**config.mk**
```make
export PLATFORM = ihp-sg13g2
export DESIGN_NAME = fb_readout
export DESIGN_NICKNAME = d
export VERILOG_FILES = /design/src/rtl/fb_readout_pkg.sv /design/src/rtl/fb_skid_fifo.sv /design/src/rtl/fb_readout.sv
export SDC_FILE = /design/constraint.sdc
export NUM_CORES = 1
export LEC_CHECK = 0
export ABC_AREA = 1
export ABC_CLOCK_PERIOD_IN_PS = 1850
export BUFFER_PORTS_ARGS = -buffer_cell sg13g2_buf_2
export CORE_ASPECT_RATIO = 1.1
export CORE_MARGIN = 22
export CORE_UTILIZATION = 40
export CTS_CLUSTER_SIZE = 6
export DETAILED_ROUTE_END_ITERATION = 16
export GPL_TIMING_DRIVEN = 0
export HOLD_SLACK_MARGIN = 0.12
export PLACE_DENSITY = 0.67
export SETUP_SLACK_MARGIN = 0.3
export SYNTH_ARGS = -nofsm -noshare
export SYNTH_HDL_FRONTEND = slang
export SYNTH_SLANG_ARGS = --single-unit
```
**constraint.sdc**
```tcl
create_clock -name clk -period 1.85 [get_ports clk]
set_input_delay 0 -clock clk [delete_from_list [all_inputs] [get_ports clk]]
set_output_delay 0 -clock clk [all_outputs]
set_load 0.005 [all_outputs]
```
**src/rtl/fb_readout_pkg.sv**
```systemverilog
// fb_readout_pkg: shared types for the frame-buffer readout path.
// Provides the 24-bit pixel type, the readout FSM state encoding
// (plain localparam constants so older tools can consume them), the
// default frame geometry, and the RGB565 packing helper.
package fb_readout_pkg;

  localparam int DEF_WIDTH  = 4;
  localparam int DEF_HEIGHT = 3;

  typedef struct packed {
    logic [7:0] r;
    logic [7:0] g;
    logic [7:0] b;
  } color_t;

  typedef logic [1:0] fb_rd_state_t;

  localparam fb_rd_state_t ST_IDLE  = 2'd0;
  localparam fb_rd_state_t ST_RUN   = 2'd1;
  localparam fb_rd_state_t ST_DRAIN = 2'd2;
  localparam fb_rd_state_t ST_DONE  = 2'd3;

  function automatic logic [15:0] to_rgb565(input color_t c);
    return {c.r[7:3], c.g[7:2], c.b[7:3]};
  endfunction

endpackage

```
**src/rtl/fb_skid_fifo.sv**
```systemverilog
// fb_skid_fifo: small circular FIFO of color_t entries.
// Ports:
//   clk, n_rst          clock, async active-low reset (empties the FIFO)
//   push, push_data     write one entry at the tail
//   pop, pop_two        remove one entry, or two when pop_two is also set
//   head, head_next     the oldest and second-oldest entries
//   count               current number of entries
// The caller guarantees it never pushes into a full FIFO and never pops
// more entries than count holds.
module fb_skid_fifo
  import fb_readout_pkg::*;
#(
  parameter int DEPTH = 3
)(
  input  logic                         clk,
  input  logic                         n_rst,
  input  logic                         push,
  input  color_t                       push_data,
  input  logic                         pop,
  input  logic                         pop_two,
  output color_t                       head,
  output color_t                       head_next,
  output logic [$clog2(DEPTH+1)-1:0]   count
);

  localparam int CW = $clog2(DEPTH + 1);
  localparam int PW = (DEPTH > 1) ? $clog2(DEPTH) : 1;

  color_t        store [DEPTH];
  logic [PW-1:0] rd_ptr;
  logic [PW-1:0] wr_ptr;
  logic [CW-1:0] pop_num;

  // Pointer wrap for a depth that need not be a power of two.
  function automatic logic [PW-1:0] advance(input logic [PW-1:0] p, input int n);
    int t;
    t = int'(p) + n;
    if (t >= DEPTH) t = t - DEPTH;
    return PW'(t);
  endfunction

  assign pop_num   = !pop ? CW'(0) : (pop_two ? CW'(2) : CW'(1));
  assign head      = store[rd_ptr];
  assign head_next = store[advance(rd_ptr, 1)];

  always_ff @(posedge clk) begin
    if (push) store[wr_ptr] <= push_data;
  end

  always_ff @(posedge clk or negedge n_rst) begin
    if (!n_rst) begin
      rd_ptr <= '0;
      wr_ptr <= '0;
      count  <= '0;
    end else begin
      if (push) wr_ptr <= advance(wr_ptr, 1);
      if (pop)  rd_ptr <= advance(rd_ptr, int'(pop_num));
      count <= count + CW'(push) - pop_num;
    end
  end

endmodule

```
**src/rtl/fb_readout.sv**
```systemverilog
// fb_readout: walks a rectangular window of the frame buffer in raster
// order, issues pipelined reads and streams pixels to the host as 32-bit
// words under a valid/ready handshake.
// Ports:
//   clk, n_rst                 clock, async active-low reset
//   start                      launch pulse, accepted only in IDLE
//   x0, x1, y0, y1             inclusive window bounds (x1/y1 clamped)
//   mode                       0: {8'h00,r,g,b} per word; 1: two RGB565 pixels
//   mem_re, mem_addr           read strobe and address y*WIDTH+x
//   mem_rdata                  read data, READ_LAT cycles after mem_re
//   data_valid, ready_for_data, data_out   host stream
//   busy                       high in RUN and DRAIN
//   transfer_done              one-cycle pulse (DONE state)
module fb_readout
  import fb_readout_pkg::*;
#(
  parameter int WIDTH      = DEF_WIDTH,
  parameter int HEIGHT     = DEF_HEIGHT,
  parameter int ADDR_W     = $clog2(WIDTH * HEIGHT),
  parameter int READ_LAT   = 1,
  parameter int FIFO_DEPTH = READ_LAT + 2,
  localparam int XW        = (WIDTH > 1) ? $clog2(WIDTH) : 1,
  localparam int YW        = (HEIGHT > 1) ? $clog2(HEIGHT) : 1
)(
  input  logic              clk,
  input  logic              n_rst,
  input  logic              start,
  input  logic [XW-1:0]     x0,
  input  logic [XW-1:0]     x1,
  input  logic [YW-1:0]     y0,
  input  logic [YW-1:0]     y1,
  input  logic              mode,
  output logic              mem_re,
  output logic [ADDR_W-1:0] mem_addr,
  input  color_t            mem_rdata,
  output logic              data_valid,
  input  logic              ready_for_data,
  output logic [31:0]       data_out,
  output logic              busy,
  output logic              transfer_done
);

  localparam int CW = $clog2(FIFO_DEPTH + 1);

  fb_rd_state_t        state;
  logic [XW-1:0]       x0_l, x1_l, x_cnt, x1_c;
  logic [YW-1:0]       y1_l, y_cnt, y1_c;
  logic                mode_l;
  logic [ADDR_W-1:0]   row_base;
  logic [READ_LAT-1:0] vld_pipe;
  logic [CW-1:0]       fifo_count;
  color_t              head, head_next;
  logic [7:0]          inflight, pop_num;
  logic                win_empty, active, pair_full, drained;
  logic                beat, pop_two, credit, last_addr;

  assign x1_c      = (x1 > XW'(WIDTH - 1))  ? XW'(WIDTH - 1)  : x1;
  assign y1_c      = (y1 > YW'(HEIGHT - 1)) ? YW'(HEIGHT - 1) : y1;
  assign win_empty = (x0 > x1_c) || (y0 > y1_c);

  // Reads issued whose data has not yet been pushed into the FIFO,
  // including the one landing on mem_rdata this cycle.
  always_comb begin
    inflight = '0;
    for (int i = 0; i < READ_LAT; i++) inflight = inflight + 8'(vld_pipe[i]);
  end

  assign active    = (state == ST_RUN) || (state == ST_DRAIN);
  assign pair_full = fifo_count >= CW'(2);
  assign drained   = (state == ST_DRAIN) && (inflight == 8'd0);

  // In mode 1 a lone pixel is only emitted once every read has returned,
  // which means it is the odd final pixel of the window.
  always_comb begin
    data_valid = 1'b0;
    if (active) begin
      if (!mode_l) data_valid = (fifo_count != '0);
      else         data_valid = pair_full || ((fifo_count == CW'(1)) && drained);
    end
  end

  always_comb begin
    data_out = 32'h0;
    if (data_valid) begin
      if (!mode_l) data_out = {8'h00, head};
      else         data_out = {pair_full ? to_rgb565(head_next) : 16'h0, to_rgb565(head)};
    end
  end

  assign beat    = data_valid && ready_for_data;
  assign pop_two = mode_l && pair_full;
  assign pop_num = !beat ? 8'd0 : (pop_two ? 8'd2 : 8'd1);

  // Credit check: slots freed by this cycle's pop are reusable because a
  // read issued now lands at least one edge later. This keeps mode 1 at
  // one read per cycle without ever overfilling the FIFO.
  assign credit    = (8'(fifo_count) + inflight - pop_num) < 8'(FIFO_DEPTH);
  assign mem_re    = (state == ST_RUN) && credit;
  assign mem_addr  = row_base + ADDR_W'(x_cnt);
  assign last_addr = (x_cnt == x1_l) && (y_cnt == y1_l);

  assign busy          = active;
  assign transfer_done = (state == ST_DONE);

  fb_skid_fifo #(.DEPTH(FIFO_DEPTH)) u_fifo (
    .clk       (clk),
    .n_rst     (n_rst),
    .push      (vld_pipe[READ_LAT-1]),
    .push_data (mem_rdata),
    .pop       (beat),
    .pop_two   (pop_two),
    .head      (head),
    .head_next (head_next),
    .count     (fifo_count)
  );

  // Read-valid pipeline; cleared by reset so late data after an abort is
  // never pushed.
  always_ff @(posedge clk or negedge n_rst) begin
    if (!n_rst) begin
      vld_pipe <= '0;
    end else begin
      vld_pipe[0] <= mem_re;
      for (int i = 1; i < READ_LAT; i++) vld_pipe[i] <= vld_pipe[i-1];
    end
  end

  // FSM and address walker. The starting row base is a constant-coefficient
  // product; per-pixel addresses only ever add WIDTH or step x.
  always_ff @(posedge clk or negedge n_rst) begin
    if (!n_rst) begin
      state    <= ST_IDLE;
      x0_l     <= '0;
      x1_l     <= '0;
      y1_l     <= '0;
      mode_l   <= 1'b0;
      x_cnt    <= '0;
      y_cnt    <= '0;
      row_base <= '0;
    end else begin
      case (state)
        ST_IDLE: begin
          if (start) begin
            x0_l     <= x0;
            x1_l     <= x1_c;
            y1_l     <= y1_c;
            mode_l   <= mode;
            x_cnt    <= x0;
            y_cnt    <= y0;
            row_base <= ADDR_W'(y0 * WIDTH);
            state    <= win_empty ? ST_DONE : ST_RUN;
          end
        end
        ST_RUN: begin
          if (mem_re) begin
            if (last_addr) begin
              state <= ST_DRAIN;
            end else if (x_cnt == x1_l) begin
              x_cnt    <= x0_l;
              y_cnt    <= y_cnt + YW'(1);
              row_base <= row_base + ADDR_W'(WIDTH);
            end else begin
              x_cnt <= x_cnt + XW'(1);
            end
          end
        end
        ST_DRAIN: begin
          // Leave once nothing is in flight and this cycle's beat (if any)
          // takes everything left in the FIFO.
          if ((inflight == 8'd0) && (8'(fifo_count) == pop_num)) state <= ST_DONE;
        end
        default: state <= ST_IDLE;
      endcase
    end
  end

endmodule
```
==> After elaboration in Yosys (flattened, before gate mapping) <==
Memories as Yosys holds them, arrays and structs flattened.
Cells that the tools add are included.
{ "op_classes": {"n_addsub": 14, "order_cmp": 8, "muxes": 36, "reduce_logical": 18, "n_eq_ne": 13} }
{ "op_table": {"columns": ["operator", "count"], "rows": [
  ["32-bit 2-to-1 mux", 2],
  ["2-bit 2-to-1 mux", 21],
  ["16-bit 2-to-1 mux", 1],
  ["4-bit 2-to-1 mux", 4],
  ["3-bit by 2-bit >= comparator with 1-bit output (second input constant)", 3],
  ["8-bit zero test", 1],
  ["8-bit by 2-bit < comparator with 1-bit output (second input constant)", 1],
  ["2-bit != test (second input constant)", 4],
  ["2-bit one-hot mux with 2 select lines", 2],
  ["4-bit one-hot mux with 2 select lines", 1],
  ["4-bit AND reduction", 2],
  ["1-bit logical AND", 7],
  ["2-bit by 1-bit adder with 3-bit output (second input constant)", 2],
  ["2-bit equality test", 3],
  ["2-bit one-hot mux with 3 select lines", 1],
  ["2-bit by 1-bit subtractor with 2-bit output (second input constant)", 3],
  ["5-bit AND reduction", 1],
  ["2-bit by 1-bit adder with 2-bit output (second input constant)", 2],
  ["4-bit by 2-bit adder with 4-bit output", 1],
  ["4-bit by 3-bit adder with 4-bit output (second input constant)", 1],
  ["2-bit by 1-bit equality test with 1-bit output (second input constant)", 2],
  ["2-bit equality test (second input constant)", 2],
  ["2-bit greater-than comparator", 2],
  ["1-bit 2-to-1 mux", 4],
  ["other kinds (12)", 16]
]} }
{ "word_totals": {"inputBits": 37, "memories": 1, "ram_bits": 72, "register_bits": 24} }
{ "mem_list": {"columns": ["name", "words", "width", "read_ports", "rd_ports_with_merged_regs", "write_ports", "line_no", "source"], "rows": [
  ["u_fifo.store", 3, 24, 2, 0, 1, "fb_skid_fifo.sv:29", "color_t store [DEPTH];"]
]} }

==> Depth between registers and ports, before layout <==
{ "depth": {"depth_word": 13, "ltp_mapped": 18} }

==> Hierarchy <==
From an unflattened synthesis, not the netlist that was laid out.
{ "hier_totals": {"hier_cells": 706, "hier_area_um2": 9683.0} }
{ "modules_own_cells": {"columns": ["module", "seq_area_each_um2", "instances", "area_each_um2", "cells_each"], "rows": [
  ["fb_skid_fifo", 3821.1, 1, 7237.6, 494],
  ["fb_readout", 783.8, 1, 2445.4, 212]
]} }

==> Worst setup path after synthesis <==
No wires, ideal clock.
{ "synth_path": {"kind": "register to register", "start": "reg state[0]", "end": "reg row_base[2]", "t_required_ns": 1.730, "path_buffers": 2, "stages_incl_launch_ff": 18, "arrival_ns": 1.294, "path_slack_ns": 0.436, "cell_sequence": "dfrbpq_1 buf_8 inv_4 nor2_2 nor2_2 inv_2 nand2_2 buf_4 nor2b_2 nand3_1 inv_2 nor2_2 nand2_2 nand2_2 nand2_2 nand3_1 nand2_1 nand2_1"} }
{ "synth_between": {"elab_cells_between_ends": 21} }
{ "synth_rtl": {"columns": ["element", "line_no", "source"], "rows": [
  ["from (decl)", "fb_readout.sv:45", "fb_rd_state_t state;"],
  ["from (signal assigned)", "fb_readout.sv:151", "state <= win_empty ? ST_DONE : ST_RUN;"],
  ["2-bit by 1-bit equality test with 1-bit output or 2-bit equality test (tied branches)", "fb_readout.sv:68", "assign active = (state == ST_RUN) || (state == ST_DRAIN);"],
  ["1-bit logical OR *", "fb_readout.sv:68", null],
  ["net busy", "fb_readout.sv:39", "output logic busy,"],
  ["1-bit 2-to-1 mux *", "fb_readout.sv:76", "if (active) begin"],
  ["1-bit logical AND *", "fb_readout.sv:90", "assign beat = data_valid && ready_for_data;"],
  ["2-bit 2-to-1 mux *", "fb_readout.sv:92", "assign pop_num = !beat ? 8'd0 : (pop_two ? 8'd2 : 8'd1);"],
  ["3-bit by 2-bit subtractor with 4-bit output *", "fb_readout.sv:97", "assign credit = (8'(fifo_count) + inflight - pop_num) < 8'(FIFO_DEPTH);"],
  ["8-bit by 2-bit < comparator with 1-bit output *", "fb_readout.sv:97", null],
  ["1-bit logical AND *", "fb_readout.sv:98", "assign mem_re = (state == ST_RUN) && credit;"],
  ["2-bit != test (no source line) *", null, null],
  ["5-bit AND reduction (no source line) *", null, null],
  ["to (signal assigned)", "fb_readout.sv:150", "row_base <= ADDR_W'(y0 * WIDTH);"],
  ["to (signal assigned)", "fb_readout.sv:161", "row_base <= row_base + ADDR_W'(WIDTH);"],
  ["to (decl)", "fb_readout.sv:49", "logic [ADDR_W-1:0] row_base;"]
]} }
The timed path passes the listed nets; every way through them passes the cells marked *.
A chain may end at the register's enable or synchronous reset.

==> Final worst setup path <==
{ "layout_path": {"start": "reg mode_l", "end": "out mem_re"} }
{ "layout_between": {"elab_chain_len": 7, "elab_cells_between_ends": 9} }
{ "layout_lines": {"columns": ["element", "line_no", "source"], "rows": [
  ["from (decl)", "fb_readout.sv:48", "logic mode_l;"],
  ["from (signal assigned)", "fb_readout.sv:147", "mode_l <= mode;"],
  ["1-bit 2-to-1 mux", "fb_readout.sv:77", "if (!mode_l) data_valid = (fifo_count != '0);"],
  ["1-bit 2-to-1 mux", "fb_readout.sv:76", null],
  ["1-bit logical AND", "fb_readout.sv:90", null],
  ["2-bit 2-to-1 mux *", "fb_readout.sv:92", null],
  ["3-bit by 2-bit subtractor with 4-bit output *", "fb_readout.sv:97", null],
  ["8-bit by 2-bit < comparator with 1-bit output *", "fb_readout.sv:97", null],
  ["1-bit logical AND *", "fb_readout.sv:98", null],
  ["to (decl)", "fb_readout.sv:33", "output logic mem_re,"]
]} }
Mark *: on every way between the ends. The rest lies on a longest branch, timed or not.

==> impl_metrics.json <==
{
  "drc_violation_total_after_the_first_tritonroute_iteration": 375,
  "fin_nets": 970,
  "drt-vias-per-instance": 5.87,
  "n_fill_cell": 1226,
  "cts.clk_slew.worst_paths_ns": 0.03,
  "timing.critical_path.required_ns": 1.85,
  "first_pass_grt_wire_length_um": 37500,
  "place.gp.congestion": 0.534,
  "max_fanout_violation_count": 1,
  "p_comb_share_pct": 39.8,
  "fin_ws_ns": 0.305,
  "drc": 0,
  "core_area_um2": 22400,
  "critPathCaptureType": "primary output",
  "drt-wirelength-per-cell_um": 26.9,
  "io_buffer_count": 76,
  "clock.fmax_mhz": 647,
  "num_io_pins": 77,
  "die_height_um": 203,
  "timing.hold.worst.class": "in -> reg",
  "cell_type_with_the_highest_aggregate_area_in_the_netlist": "dfrbpq_1",
  "unrepaired_setup_endpoints_after_global_routing": "true",
  "worst-endpoint-arrival_ns": 1.55,
  "tritoncts": "done",
  "antenna_violating_nets_post_route": 0,
  "start_util_pct": 41.1,
  "synth_area_leaders": "dfrbpq_1, nand2_1, o21ai_1",
  "antenna_found_initial": 0,
  "antenna_cells": 0,
  "slew-limit-headroom_pct": 89.1,
  "cts_inserted_buffers": 17,
  "grtUsageTotal_pct": 8.76,
  "design_power_total_w": 0.0108,
  "numClockSinks": 94,
  "detailroute.via_count": 5477,
  "drive_above_1_share_pct": 18.4,
  "rows": 41,
  "worst_skew_ns": 0.0114,
  "first_pass_iters": 5,
  "regArea_um2": 4610,
  "grt_start_max_net_pins": 17,
  "floorplan.die_area_um2": 38300,
  "cap_violations": 0,
  "clkPwrFrac_pct": 17.7,
  "taps": 0,
  "hold_violations": 0,
  "first_global_vias": 5328,
  "synthesis.instances": 650,
  "synth.most_common_cell": "nand2_1",
  "clkLatencyLatePin_ns": 0.31,
  "yosysTopAreaCellShare_pct": 50.1,
  "die_w_um": 189,
  "worstSetupPathType": "reg -> out",
  "multiInputGateArea_um2": 3970,
  "finalSetupTns_ns": 0,
  "power.leakage_nw": 690,
  "dpl.hpwl_um": 18900,
  "placement.setup.worst_slack_ns": -0.178,
  "synth.cells.most_frequent": "nand2_1, dfrbpq_1, o21ai_1, inv_1",
  "switching_power_w": 0.00354,
  "run_status": "complete, but fails checks",
  "vdd_ir_drop_max_mv": 23.9,
  "switching_share_pct": 32.6,
  "worst_reg2reg_setup_slack_ns": 0.31,
  "final_max_slew_viol_count": 0,
  "area_growth_pct": 39.6,
  "period_share_pct": 83.5,
  "ys_seq_area_share_pct": 50.1,
  "ys_seq_elements": 94,
  "report.final.setup_viol": 0,
  "final_hold_slack_ns": 0.268,
  "syn-mean-instance-area_um2": 14.2,
  "worst_pin_slew_ns": 0.273,
  "failed_checks": "fanout limit",
  "synthesis.yosys.warnings": 1,
  "synth-main-ff-cell": "dfrbpq_1",
  "wirelength_um": 25100,
  "root_buffer": "buf_8",
  "critPathLaunchType": "register",
  "seqPwrFrac_pct": 42.5,
  "cp_max_fanout": 8,
  "grt-ovfl-total": 0,
  "internal-power_w": 0.00729,
  "htree_levels": 4,
  "unique_masters_post_synth": 29,
  "min_period_ns": 1.55,
  "cts_max_path_buffers": 2,
  "power-per-cell-area_nw_per_um2": 843,
  "mappedNetlistArea_um2": 9200
}
-- metrics by stage --
step / instance area [um2] / instances / util [%]
floorplan: 9710 / 721 / -
finish: 12800 / 933 / 57.4
global placement: 10400 / 797 / 46.5
CTS: 12400 / 911 / 55.5
global route: 12800 / 933 / 57.4
detailed placement: 10700 / 842 / 47.9
-- power groups by stage --
stage | Sequential [W] | Clock [W] | Combinational (W)
2_1_floorplan | 0.00446 | 0 | 0.00219
3_3_place_gp | 0.00458 | 0 | 0.00322
3_5_place_dp | 0.00460 | 0 | 0.00347
4_1_cts | 0.00459 | 0.00194 | 0.00382
5_1_grt | 0.00467 | 0.00201 | 0.00473
6_report | 0.00460 | 0.00192 | 0.00431
-- layout make-up --
class / instances / share of cell area [%]
Clock buffer: 17 / 5.83
Inverter: 71 / 3.21
Buffer: 42 / 3.04
Multi-Input combinational cell: 442 / 30.9
Clock inverter: 2 / 0.0848
Tie cell: 72 / 4.07
Timing Repair Buffer: 193 / 17.0
Sequential cell: 94 / 35.9
-- state kept, by name, indices dropped and copies added, names as in the netlist --
| signal | cells |
|---|---|
| x_cnt | 2 |
| vld_pipe | 1 |
| state | 2 |
| y1_l | 2 |
| y_cnt | 2 |
| u_fifo.count | 2 |
| u_fifo.store | 72 |
| x0_l | 2 |
| u_fifo.wr_ptr | 2 |
| row_base | 2 |
| mode_l | 1 |
| u_fifo.rd_ptr | 2 |
| x1_l | 2 |
-- final timing paths --
path                                                     from                            end  depth (start not counted)
min in group asynchronous                               n_rst            x1_l[1]$_DFFE_PN0P_                          3
worst max register to register             mode_l$_DFFE_PN0P_           x_cnt[1]$_DFFE_PN0P_                         17
worst max-delay path                       mode_l$_DFFE_PN0P_                         mem_re                         15
max in group asynchronous                               n_rst      u_fifo.count[1]$_DFF_PN0_                          5
worst min-delay path                                    x1[0]            x1_l[0]$_DFFE_PN0P_                          4
worst min register to register  u_fifo.store[0][15]$_DFFE_PP_  u_fifo.store[0][15]$_DFFE_PP_                          2
-- repair_timing --
| item | 4_1_cts | 5_1_grt |
|---|---|---|
| hold buffers | 41 | 0 |
| hold endpoints to repair | 94 | 0 |
| endpoints found under the setup margin | 41 | 67 |
| setup buffers | 9 | 22 |
| pin swaps | 8 | 15 |
| gates resized for setup | 52 | 45 |
-- cells in the final DEF, fill, tap and decap left out, types with 2 or more instances in the layout --
cell	instances
nand2_1	165
dfrbpq_1	93
o21ai_1	92
buf_2	91
buf_1	79
tiehi	72
inv_1	65
dlygate4sd3_1	41
a21oi_1	37
a22oi_1	29
nor2_1	21
nand3_1	17
buf_16	17
buf_8	15
a221oi_1	14
nand2_2	11
nor2_2	10
buf_4	9
inv_2	7
nor3_2	7
nor2b_1	7
nor3_1	6
and2_1	5
nand4_1	5
xnor2_1	5
nand2b_1	3
a21oi_2	2
xor2_1	2
-- layer usage --
layer	share of wire, %	vias up	routed length, um	GRT usage [%]
Metal5	0.12	-	30	0
Metal3	42	269	10600	13.5
Metal4	7.8	5	1970	0.558
Metal1	-	2731	-	-
Metal2	50	2472	12500	22.1
-- critical path: stages, from the launching register on --
cell	delay, ns
dfrbpq_1	0.17
buf_2	0.08
buf_4	0.10
nand2_1	0.05
nand2_2	0.06
nand2_2	0.05
nand2_2	0.05
buf_8	0.08
nor2b_2	0.06
nand3_1	0.14
nand3_1	0.11
nand2_2	0.08
nand2_2	0.04
buf_1	0.08
inv_2	0.03
buf_2	0.07
-- cell families after synthesis --
family,share of synthesized area [%]
buffers and inverters,7.89
muxes,0.197
AOI/OAI and AO/OA,18.7
xor gates and xnor gates,1.10
and+or+nand+nor,22.0
other,0.0789
DFF,50.1
Note: power is estimated with default switching activity, not from simulation.
